[src/rtl/riscv_pkg.sv]
// Shared RISC-V definitions used by fetch and decode: XLEN, the canonical NOP,
// the default boot PC, major opcodes and the fetch buffer entry layout.
package riscv_pkg;

    localparam int XLEN = 32;

    localparam logic [XLEN-1:0] NOP_INST         = 32'h0000_0013;
    localparam logic [XLEN-1:0] RESET_PC_DEFAULT = 32'h0100_0000;

    typedef enum logic [6:0] {
        OPC_LOAD   = 7'b0000011,
        OPC_OP_IMM = 7'b0010011,
        OPC_AUIPC  = 7'b0010111,
        OPC_STORE  = 7'b0100011,
        OPC_OP     = 7'b0110011,
        OPC_LUI    = 7'b0110111,
        OPC_BRANCH = 7'b1100011,
        OPC_JALR   = 7'b1100111,
        OPC_JAL    = 7'b1101111,
        OPC_SYSTEM = 7'b1110011
    } opcode_e;

    typedef struct packed {
        logic [XLEN-1:0] pc;
        logic [XLEN-1:0] inst;
    } fetch_entry_t;

    // Instruction fetch is word granular; the low address bits are simply dropped.
    function automatic logic [XLEN-1:0] align_pc(input logic [XLEN-1:0] pc);
        return pc & ~XLEN'(3);
    endfunction

endpackage

[src/rtl/fetch_fifo.sv]
// Synchronous fetch buffer: power-of-two depth, head is read straight from storage.
// Flush empties the buffer and wins over a push in the same cycle.
module fetch_fifo #(
    parameter int DEPTH = 4,
    parameter int WIDTH = 64
) (
    input  logic                         i_clock,
    input  logic                         i_reset_n,
    input  logic                         i_push,
    input  logic [WIDTH-1:0]             i_data,
    input  logic                         i_pop,
    input  logic                         i_flush,
    output logic [$clog2(DEPTH+1)-1:0]   o_count,
    output logic [WIDTH-1:0]             o_head
);
    localparam int PTR_W = $clog2(DEPTH);
    localparam int CNT_W = $clog2(DEPTH + 1);
    localparam logic [CNT_W-1:0] L_FULL = CNT_W'(DEPTH);

    logic [WIDTH-1:0] r_mem [DEPTH];
    logic [PTR_W-1:0] r_wr_ptr;
    logic [PTR_W-1:0] r_rd_ptr;
    logic [CNT_W-1:0] r_count;
    logic             w_do_push;
    logic             w_do_pop;

    assign w_do_push = i_push && (r_count != L_FULL) && !i_flush;
    assign w_do_pop  = i_pop && (r_count != '0) && !i_flush;

    always_ff @(posedge i_clock) begin
        if (w_do_push) begin
            r_mem[r_wr_ptr] <= i_data;
        end
    end

    always_ff @(posedge i_clock or negedge i_reset_n) begin
        if (!i_reset_n) begin
            r_wr_ptr <= '0;
            r_rd_ptr <= '0;
            r_count  <= '0;
        end else if (i_flush) begin
            r_wr_ptr <= '0;
            r_rd_ptr <= '0;
            r_count  <= '0;
        end else begin
            if (w_do_push) begin
                r_wr_ptr <= r_wr_ptr + PTR_W'(1);
            end
            if (w_do_pop) begin
                r_rd_ptr <= r_rd_ptr + PTR_W'(1);
            end
            case ({w_do_push, w_do_pop})
                2'b10:   r_count <= r_count + CNT_W'(1);
                2'b01:   r_count <= r_count - CNT_W'(1);
                default: r_count <= r_count;
            endcase
        end
    end

    assign o_count = r_count;
    assign o_head  = r_mem[r_rd_ptr];

endmodule

[src/rtl/fetch_unit.sv]
// Instruction fetch stage: owns the PC, issues credit-limited word reads and buffers
// returned words with their PCs for decode. Redirects flush and drop in-flight responses.
module fetch_unit
    import riscv_pkg::*;
#(
    parameter logic [XLEN-1:0] RESET_PC   = RESET_PC_DEFAULT,
    parameter int              FIFO_DEPTH = 4
) (
    input  logic             clock,
    input  logic             reset_n,
    output logic             imem_req_valid,
    input  logic             imem_req_ready,
    output logic [XLEN-1:0]  imem_req_addr,
    input  logic             imem_resp_valid,
    input  logic [XLEN-1:0]  imem_resp_data,
    input  logic             redirect_valid,
    input  logic [XLEN-1:0]  redirect_pc,
    input  logic             stall,
    output logic             f_valid,
    output logic [XLEN-1:0]  f_pc,
    output logic [XLEN-1:0]  inst
);
    localparam int CNT_W = $clog2(FIFO_DEPTH + 1);
    localparam logic [CNT_W:0] L_DEPTH = (CNT_W+1)'(FIFO_DEPTH);

    logic [XLEN-1:0]  r_pc;
    logic [XLEN-1:0]  r_ret_pc;
    logic [CNT_W-1:0] r_outstanding;
    logic [CNT_W-1:0] r_drop_cnt;

    logic [CNT_W-1:0] w_count;
    logic [CNT_W:0]   w_inflight;
    logic [XLEN-1:0]  w_redirect_pc;
    fetch_entry_t     w_head;
    fetch_entry_t     w_push_entry;
    logic             w_accept;
    logic             w_push;
    logic             w_pop;

    assign w_redirect_pc = align_pc(redirect_pc);

    // Buffered plus in-flight words never exceed the buffer, so responses need no backpressure.
    assign w_inflight     = {1'b0, w_count} + {1'b0, r_outstanding};
    assign imem_req_valid = reset_n && !redirect_valid && (w_inflight < L_DEPTH);
    assign imem_req_addr  = r_pc;
    assign w_accept       = imem_req_valid && imem_req_ready;

    assign w_push       = imem_resp_valid && (r_drop_cnt == '0) && !redirect_valid;
    assign w_push_entry = '{pc: r_ret_pc, inst: imem_resp_data};
    assign f_valid      = (w_count != '0);
    assign w_pop        = f_valid && !stall && !redirect_valid;

    assign f_pc = f_valid ? w_head.pc   : '0;
    assign inst = f_valid ? w_head.inst : NOP_INST;

    always_ff @(posedge clock or negedge reset_n) begin
        if (!reset_n) begin
            r_pc     <= RESET_PC;
            r_ret_pc <= RESET_PC;
        end else if (redirect_valid) begin
            r_pc     <= w_redirect_pc;
            r_ret_pc <= w_redirect_pc;
        end else begin
            if (w_accept) begin
                r_pc <= r_pc + XLEN'(4);
            end
            if (w_push) begin
                r_ret_pc <= r_ret_pc + XLEN'(4);
            end
        end
    end

    // A response arriving in the redirect cycle is itself discarded, hence the subtraction.
    always_ff @(posedge clock or negedge reset_n) begin
        if (!reset_n) begin
            r_outstanding <= '0;
            r_drop_cnt    <= '0;
        end else begin
            case ({w_accept, imem_resp_valid})
                2'b10:   r_outstanding <= r_outstanding + CNT_W'(1);
                2'b01:   r_outstanding <= r_outstanding - CNT_W'(1);
                default: r_outstanding <= r_outstanding;
            endcase
            if (redirect_valid) begin
                r_drop_cnt <= r_outstanding - CNT_W'(imem_resp_valid);
            end else if (imem_resp_valid && (r_drop_cnt != '0)) begin
                r_drop_cnt <= r_drop_cnt - CNT_W'(1);
            end
        end
    end

    fetch_fifo #(
        .DEPTH (FIFO_DEPTH),
        .WIDTH ($bits(fetch_entry_t))
    ) u_fifo (
        .i_clock   (clock),
        .i_reset_n (reset_n),
        .i_push    (w_push),
        .i_data    (w_push_entry),
        .i_pop     (w_pop),
        .i_flush   (redirect_valid),
        .o_count   (w_count),
        .o_head    (w_head)
    );

endmodule
[config.mk]
export PLATFORM = ihp-sg13g2
export DESIGN_NAME = fetch_unit
export DESIGN_NICKNAME = d
export VERILOG_FILES = /design/src/rtl/riscv_pkg.sv /design/src/rtl/fetch_fifo.sv /design/src/rtl/fetch_unit.sv
export SDC_FILE = /design/constraint.sdc
export NUM_CORES = 1
export LEC_CHECK = 0
export BUFFER_PORTS_ARGS = -buffer_cell sg13g2_buf_4
export CELL_PAD_IN_SITES_DETAIL_PLACEMENT = 1
export CELL_PAD_IN_SITES_GLOBAL_PLACEMENT = 1
export CORE_ASPECT_RATIO = 0.7
export CORE_MARGIN = 20
export CORE_UTILIZATION = 50
export CTS_CLUSTER_DIAMETER = 150
export DETAILED_ROUTE_END_ITERATION = 10
export HOLD_SLACK_MARGIN = 0.03
export PLACE_DENSITY_LB_ADDON = 0.25
export SYNTH_ARGS = -nofsm -noshare
export SYNTH_HDL_FRONTEND = slang
export SYNTH_SLANG_ARGS = --single-unit
[constraint.sdc]
create_clock -name clock -period 1.75 [get_ports clock]
set_input_delay 0.2625 -clock clock [delete_from_list [all_inputs] [get_ports clock]]
set_output_delay 0.2625 -clock clock [all_outputs]
set_load 0.05 [all_outputs]
==> results.json, run 1 <==
{
  "status": "finished clean",
  "vias": 10100,
  "netlist_instances": 1208,
  "post-route-period-util_pct": 92.8,
  "leakage_uw": 1.43,
  "finalSetupViolations": 0,
  "yosys-top-cells-area": "dfrbpq_1 (54%), mux2_1 (17%), mux4_1 (8.2%)",
  "yosysTopAreaCell": "dfrbpq_1",
  "core_area_mm2": 0.0564,
  "grt_first_pass_wirelength_mm": 87.4,
  "cts_max_level": 3,
  "die_w_um": 327,
  "post_drt_wl_per_cell_um": 33.4,
  "start_kind": "register",
  "syn2layout_area_growth_pct": 22.1,
  "setup_tns_ps": 0,
  "io_pins": 168,
  "dpl.cell_count": 1641,
  "cp.depth": 5,
  "grt.overflow.total": 0,
  "min_path_cells": 3,
  "syn_area_mm2": 0.0289,
  "viasPerCell": 5.94,
  "rows": 52,
  "fin_nets": 1763,
  "postRouteAntennaNets": 0,
  "synth_ff_type": "dfrbpq_1",
  "ys_warn_count": 1,
  "critPathCaptureType": "output port",
  "grt.total_usage_pct": 9.44,
  "cp_slowest_cell": "mux4_1",
  "initial_core_util_pct": 51.2,
  "crit_path_max_fanout": 8,
  "clockBufferDepth": 3,
  "grt_pass1_vias": 11600,
  "cts_resized": 2,
  "dr.pass1.iters": 4,
  "finalCriticalPeriod_ps": 1620,
  "antenna_found_initial": 0,
  "final_area_mm2": 0.0353,
  "slew_headroom_pct": 84.7,
  "drc": 0,
  "portBuffers": 161,
  "path_buf_inv": 3,
  "finalNonFillerCells": 1700,
  "path_delay_family": "buffers and inverters",
  "crit_chain": "buf_4, buf_2, mux4_1, nor2b_1, buf_4",
  "tightest_slew_ps": 384,
  "final_util_pct": 62.5,
  "cpMostUsedCell": "buf_4",
  "place.gp.congestion": 0.498,
  "synth-seq-cells": 321,
  "drt_iter0_drc": 410,
  "clockRootBuffer": "buf_16",
  "dpl.hpwl_mm": 43.0,
  "hold_path.class": "primary input to register",
  "grt_use_metal3_pct": 15.6,
  "grt_use_metal2_pct": 22.9,
  "drv_cap": 0,
  "filler_cell_count": 3170,
  "cts_tree": "built",
  "cts_made_buffers": 50,
  "whs_ps": 168,
  "antenna_cells": 0,
  "maxSlewViolCount": 0,
  "post-synth-top-count-cell": "dfrbpq_1",
  "busiest_layer": "Metal2",
  "critPathRequiredTime_ps": 1490,
  "fmax_mhz": 616,
  "n_tap_cell": 0,
  "cp_slowest_stage_delay_ps": 310,
  "rsz0062_at_grt": "false",
  "die_height_um": 241,
  "cts_sinks": 321,
  "clk_pin_slew_worst_paths_ps": 30,
  "cts_setup_buffers": 0,
  "drv_fanout": 0,
  "crit_type": "register to output port",
  "finalHoldViolations": 0,
  "drive_gt1_share_pct": 16.7,
  "skew_ps": 7.54,
  "cp_data_arrival_time_ps": 1360,
  "grt_max_degree": 9,
  "die_area_mm2": 0.0790,
  "ys_types": 37,
  "cts-hold-fix-buffers": 0,
  "reg2reg_depth": 7,
  "dpl_cell_area_mm2": 0.0326,
  "ys_top_cells_by_count": "dfrbpq_1 (321), mux2_1 (267), nor2b_1 (70), mux4_1 (62), buf_1 (57)",
  "seq_area_frac_synth_pct": 54.4,
  "peakVddDrop_uv": 9700,
  "insertion_delay_ps": 270,
  "metal4_usage_pct": 0.0163,
  "routed_wl_mm": 56.8,
  "syn_area_per_cell_um2": 23.9,
  "synth_top_area_share_pct": 54.4,
  "powerDensity_mw_per_mm2": 682
}
-- cell families (layout without fill, tap and decap cells) --
kind of cell    Yosys count  in the layout  share of synthesized area, %
compound gates           77             77                          2.69
buf+inv                 145            387                          6.21
other cells               2            252                        0.0502
xor+xnor                 41             41                          2.06
simple gates            293            293                          9.66
mux                     329            329                          24.9
flops                   321            321                          54.4
-- layer usage --
metal / part of all wire [%] / wire, um
Metal2: 55 / 31200
Metal3: 45 / 25300
Metal4: 0.49 / 280
Metal5: 0 / 0
-- report_power, final --
group          total [uW]  internal (uW)  switching [uW]
combinational        4530           2520            2010
sequential          12400          11800             617
clock                7100           4810            2280
-- sequential cells by signal, indices dropped and copies added, names as in the netlist --
name and cells:
r_ret_pc 30, u_fifo.o_count 3, u_fifo.r_wr_ptr 2, r_drop_cnt 3, u_fifo.r_rd_ptr 2, r_outstanding 3, imem_req_addr 30, u_fifo.r_mem 248
-- worst paths after layout --
path / end / slack (ps) / startpoint
max: f_pc[9] / 130 / u_fifo.r_rd_ptr[0]
max reg2reg: u_fifo.r_mem[0][30] / 160 / r_drop_cnt[1]
min: r_ret_pc[6] / 170 / redirect_pc[6]
max in group asynchronous: r_ret_pc[7] / 550 / reset_n
min reg2reg: u_fifo.r_mem[2][0] / 310 / u_fifo.r_mem[2][0]
min in group asynchronous: imem_req_addr[20] / 200 / reset_n
-- cell usage in the layout (no fill, tap or decap), drive strengths merged --
master / Yosys / routed
buf: 118 / 359
dfrbpq: 321 / 321
mux2: 267 / 267
tiehi: 1 / 248
nor2b: 70 / 70
mux4: 62 / 62
nand2: 47 / 47
o21ai: 41 / 41
nand3: 41 / 41
inv: 27 / 28
nor2: 28 / 28
nand4: 24 / 24
xor2: 22 / 22
xnor2: 19 / 19
nor4: 18 / 18
nor3: 15 / 15
a21oi: 14 / 14
a22oi: 9 / 9
and2: 9 / 9
or3: 9 / 9
a221oi: 8 / 8
or2: 7 / 7
and3: 7 / 7
and4: 6 / 6
a21o: 5 / 5
or4: 4 / 4
nand3b: 4 / 4
tielo: 1 / 4
nand2b: 4 / 4
-- layout make-up --
class | count | area [um^2] | area share, %
repair buffers | 301 | 3580 | 10.1
clock buffers | 58 | 2630 | 7.46
multi-input cells | 740 | 11400 | 32.2
tie cells | 252 | 1830 | 5.18
flip-flops and latches | 321 | 15700 | 44.6
clock inverters | 1 | 5.44 | 0.0154
inverters | 27 | 147 | 0.416
-- worst min-delay path, delay by kind of cell --
kind / cells / cell delay [ps]
AND/OR/NAND/NOR: 1 / 40
AO/OA/AOI/OAI: 1 / 40
buffers and inverters: 1 / 60
-- per-stage QoR --
stage	worst slack (ps)	power, uW
final	126	24100
after global routing	7.96	24800
after CTS	26.1	24200
after detailed placement	144	17000
after global placement	171	16900
after floorplan	287	15700
No activity file was read; power rests on OpenSTA's default activity.
==> inputs of run 2 (changes only) <==
Settings changed: CORE_ASPECT_RATIO 0.7 to default.
==> run 2 against run 1 <==
Total power fell by 2.1%. Worst setup slack got worse by 20 ps. First-iteration DRC count fell by 0.98%. Sequential power barely moved. Clock-buffer cell count did not move. Largest cell class unchanged. Die area fell by 0.39%. Via count rose by 1.3%.
==> results.json, run 2 (synthesis results as in run 1) <==
{
  "antenna_found_initial": 0,
  "clockBufferDepth": 3,
  "clk_pin_slew_worst_paths_ps": 30,
  "post_drt_wl_per_cell_um": 33.2,
  "multi_input_area_mm2": 0.0114,
  "start_kind": "register",
  "filler_cell_count": 3136,
  "die_area_mm2": 0.0786,
  "dr.pass1.iters": 6,
  "critPathRequiredTime_ps": 1490,
  "insertion_delay_ps": 320,
  "finalHoldViolations": 0,
  "grt_first_pass_wirelength_mm": 86.1,
  "core_area_mm2": 0.0562,
  "regToRegEndpoint": "u_fifo.r_mem[0][20]",
  "drv_cap": 0,
  "n_tap_cell": 0,
  "skew_ps": 12.6,
  "die_height_um": 280,
  "vias": 10200,
  "peakVddDrop_uv": 7720,
  "grt.overflow.total": 0,
  "cts_max_level": 3,
  "fmax_mhz": 608,
  "io_pins": 168,
  "cp_data_arrival_time_ps": 1380,
  "syn2layout_area_growth_pct": 21.2,
  "top_register": "u_fifo.r_mem",
  "die_w_um": 280,
  "initial_core_util_pct": 51.4,
  "tightest_slew_ps": 376,
  "final_cell_mix": "dfrbpq_1 (319), mux2_1 (267), tiehi (248)",
  "timing.rr.start": "r_drop_cnt[1]",
  "dpl.hpwl_mm": 42.5,
  "antenna_cells": 0,
  "rsz0062_at_grt": "true",
  "mostFrequentLayoutCell": "dfrbpq_1",
  "drive_gt1_share_pct": 16.8,
  "powerDensity_mw_per_mm2": 673,
  "grt_max_degree": 9,
  "post-route-period-util_pct": 93.9,
  "status": "finished clean",
  "portBuffers": 161,
  "cts_tree": "built",
  "dpl.cell_count": 1627,
  "finalSetupViolations": 0,
  "drv_fanout": 0,
  "crit_path_max_fanout": 8,
  "grt.total_usage_pct": 9.32,
  "maxSlewViolCount": 0,
  "place.gp.congestion": 0.532,
  "drc": 0,
  "final_util_pct": 62.3,
  "leakage_uw": 1.44,
  "grt_pass1_vias": 11500,
  "regArea_mm2": 0.0157,
  "slew_headroom_pct": 85.0,
  "largest_register_ffs": 248,
  "finalCriticalPeriod_ps": 1640,
  "worstSetupEndpoint": "inst[1]",
  "clockRootBuffer": "buf_8",
  "critPathCaptureType": "output port",
  "rows": 62,
  "reg2reg_depth": 7,
  "fin_nets": 1749,
  "hold_path.class": "primary input to register",
  "rrSetupSlack_ps": 160,
  "crit_type": "register to output port",
  "routed_wl_mm": 56.1,
  "cts_sinks": 321,
  "cts_made_buffers": 50,
  "finalNonFillerCells": 1686,
  "postRouteAntennaNets": 0,
  "crit_path_start": "u_fifo.o_count[1]",
  "drt_iter0_drc": 406,
  "viasPerCell": 6.07
}
-- run 2: metrics by stage --
stage	total power (uW)	hold slack [ps]	TNS (ps)	area [um^2]	worst slack, ps
3_5_place_dp	17000	309	0	32600	119
4_1_cts	23700	91.6	0	35000	41.8
6_report	23600	120	0	35000	106
2_1_floorplan	15700	297	0	30700	287
5_1_grt	24300	82.9	-59.5	35000	-16.6
3_3_place_gp	16900	308	0	32600	140
-- run 2: worst min-delay path by stage --
stage	to	startpoint	slack (ps)	cells after the start
finish	imem_req_addr[24]	redirect_pc[24]	120	2
global route	imem_req_addr[24]	redirect_pc[24]	80	2
floorplan	r_drop_cnt[2]	r_drop_cnt[2]	300	2
global placement	u_fifo.r_mem[0][30]	u_fifo.r_mem[0][30]	310	1
CTS	imem_req_addr[24]	redirect_pc[24]	90	2
detailed placement	u_fifo.r_mem[2][34]	u_fifo.r_mem[2][34]	310	1
-- run 2: routing by layer --
| metal | wire [um] | track usage, % | vias up |
|---|---|---|---|
| Metal1 | - | - | 5351 |
| Metal2 | 31100 | 23.2 | 4790 |
| Metal3 | 24500 | 14.8 | 89 |
| Metal4 | 450 | 0.0766 | 0 |
| Metal5 | 0 | 0 | - |
-- run 2: power breakdown --
| group | internal, uW | total, uW | switching, uW |
|---|---|---|---|
| Clock | 4420 | 6640 | 2210 |
| Sequential | 11800 | 12400 | 629 |
| Combinational | 2520 | 4490 | 1970 |
| Total | 18800 | 23600 | 4810 |
-- run 2: layout make-up --
type,count,share of cell area [%]
Timing Repair Buffer,287,10.0
Multi-Input combinational cell,740,32.5
Clock inverter,1,0.0155
Sequential cell,321,44.9
Inverter,27,0.420
Clock buffer,58,6.95
Tie cell,252,5.22
-- run 2: what timing repair did --
action / CTS / global route
pin swaps: 0 / 1
gates resized for setup: 5 / 5
endpoints found under the setup margin: 22 / 15
setup buffers: 0 / 0
hold buffers: 0 / 0
-- run 2: worst max-delay path, stage by stage (launching register included) --
cell      delay, ps
dfrbpq_1        250
nor3_2          200
buf_4           190
buf_2           160
or2_1           130
buf_4           130
==> inputs of run 3 (changes only) <==
Settings changed: CELL_PAD_IN_SITES_GLOBAL_PLACEMENT 1 to 2, CORE_UTILIZATION 50 to 44.
==> run 3 against run 2 <==
Via count is 2.1% lower. Maximum frequency grew 2.2%. Total power down 0.11%. Clock skew fell by 5.3 ps. Core utilization decreased by 8.1 points. Sequential power hardly changed. Sequential share of layout area shrank 0.12 points. Clock-buffer cell count unchanged. Worst setup slack gained 36 ps. Highest routed layer unchanged. Largest cell class unchanged.
==> results.json, run 3 (synthesis results as in run 1) <==
{
  "die_w_um": 296,
  "maxSlewViolCount": 0,
  "viasPerCell": 5.90,
  "finalSetupViolations": 0,
  "critPathCaptureType": "output port",
  "die_height_um": 296,
  "combPwrFrac_pct": 19.1,
  "antenna_found_initial": 0,
  "top_register": "u_fifo.r_mem",
  "place.gp.congestion": 0.538,
  "postRouteAntennaNets": 0,
  "drt_iter0_drc": 310,
  "grt_pass1_vias": 11400,
  "power.share.sequential_pct": 52.8,
  "routed_wl_mm": 54.3,
  "p_sw_uw": 4760,
  "cts_made_buffers": 50,
  "setup_tns_ps": 0,
  "skew_ps": 7.25,
  "cts_setup_buffers": 0,
  "io_pins": 168,
  "mostFrequentLayoutCell": "dfrbpq_1",
  "portBuffers": 161,
  "finalHoldViolations": 0,
  "post-route-period-util_pct": 91.9,
  "cts_max_level": 3,
  "grt.overflow.total": 0,
  "fin_nets": 1761,
  "clk_pin_slew_worst_paths_ps": 30,
  "dr.pass1.iters": 4,
  "cp_data_arrival_time_ps": 1350,
  "clockRootBuffer": "buf_8",
  "cts_tree": "built",
  "rows": 67,
  "slew_headroom_pct": 86.9,
  "grt.total_usage_pct": 8.00,
  "drive_gt1_share_pct": 16.5,
  "cts-hold-fix-buffers": 0,
  "intPower_uw": 18800,
  "antenna_cells": 0,
  "fmax_mhz": 622,
  "drv_cap": 0,
  "syn2layout_area_growth_pct": 21.5,
  "crit_type": "register to output port",
  "largest_register_ffs": 248,
  "post_drt_wl_per_cell_um": 32.0,
  "filler_cell_count": 3823,
  "n_tap_cell": 0,
  "grt_first_pass_wirelength_mm": 83.6,
  "final_area_mm2": 0.0351,
  "leakage_uw": 1.97,
  "p_sw_share_pct": 20.2,
  "insertion_delay_ps": 320,
  "start_kind": "register",
  "crit_path_max_fanout": 8,
  "hold_path.class": "primary input to register",
  "clkPwrFrac_pct": 28.1,
  "cts_sinks": 321,
  "dpl.hpwl_mm": 42.3,
  "rsz0062_at_grt": "false",
  "core_area_mm2": 0.0648,
  "final_cell_mix": "dfrbpq_1 (319), mux2_1 (267), tiehi (248)",
  "status": "finished clean",
  "powerDensity_mw_per_mm2": 670,
  "drv_fanout": 0,
  "peakVddDrop_uv": 14200,
  "finalCriticalPeriod_ps": 1610,
  "drc": 0,
  "vias": 10000,
  "initial_core_util_pct": 44.6,
  "critPathRequiredTime_ps": 1490,
  "dpl_cell_area_mm2": 0.0326,
  "tightest_slew_ps": 328,
  "grt_max_degree": 9,
  "die_area_mm2": 0.0878,
  "clockBufferDepth": 3
}
run 3: cell count changes in the layout (fill, tap and decap cells not counted):
cell / before / now
buf_4: 174 / 176
buf_1: 73 / 89
nor2b_1: 70 / 69
buf_2: 34 / 28
nor2b_2: 0 / 1
run 3: what timing repair did:
action | CTS | global route
pin swaps | 0 | 1
setup endpoints to repair | 43 | 15
gates resized for setup | 6 | 7
run 3: final cells by class:
type,instances,area [um^2],area share [%]
sequential,321,15700,44.8
timing repair buffer,299,3600,10.2
tie,252,1830,5.21
inverter,27,147,0.418
clock buffer,58,2430,6.93
clock inverter,1,5.44,0.0155
multi-input combinational,740,11400,32.4
run 3: critical path: stages, from the launching register on:
cell	delay [ps]
dfrbpq_2	250
buf_8	130
buf_1	160
mux4_1	200
nor2b_1	130
buf_4	150
run 3: path summary, 6_finish.rpt:
kind	start	slack, ps	endpoint	cells past startpoint
max in group asynchronous	reset_n	580	imem_req_addr[9]	5
max	u_fifo.r_rd_ptr[0]	140	inst[2]	5
max reg2reg	r_ret_pc[6]	190	r_ret_pc[23]	7
min reg2reg	u_fifo.r_mem[3][8]	310	u_fifo.r_mem[3][8]	1
min	redirect_pc[24]	110	imem_req_addr[24]	2
min in group asynchronous	reset_n	370	imem_req_addr[21]	2
run 3: stage by stage:
step | utilization, % | hold slack [ps] | cells | worst slack, ps | total power (uW)
after floorplan | - | 297 | 1458 | 287 | 15700
after global placement | 50.4 | 308 | 1639 | 142 | 16900
after detailed placement | 50.4 | 310 | 1639 | 125 | 17000
after CTS | 54.2 | 88.6 | 1698 | 4.08 | 23700
after global routing | 54.2 | 80.8 | 1698 | 9.48 | 24300
final | 54.2 | 111 | 1698 | 142 | 23500
run 3: layer usage:
metal | wire (um) | track usage (%) | vias to the layer above | part of all wire, %
Metal5 | 0 | 0 | - | 0
Metal1 | - | - | 5366 | -
Metal2 | 29800 | 19.7 | 4610 | 55
Metal3 | 24300 | 13.0 | 36 | 45
Metal4 | 213 | 0.00971 | 0 | 0.39
run 3: power groups by stage:
stage	sequential (uW)	clock (uW)	combinational, uW
after global placement	12500	0	4450
after CTS	12400	6710	4550
after global routing	12500	6940	4830
after detailed placement	12500	0	4510
after floorplan	12300	0	3350
final	12400	6620	4490
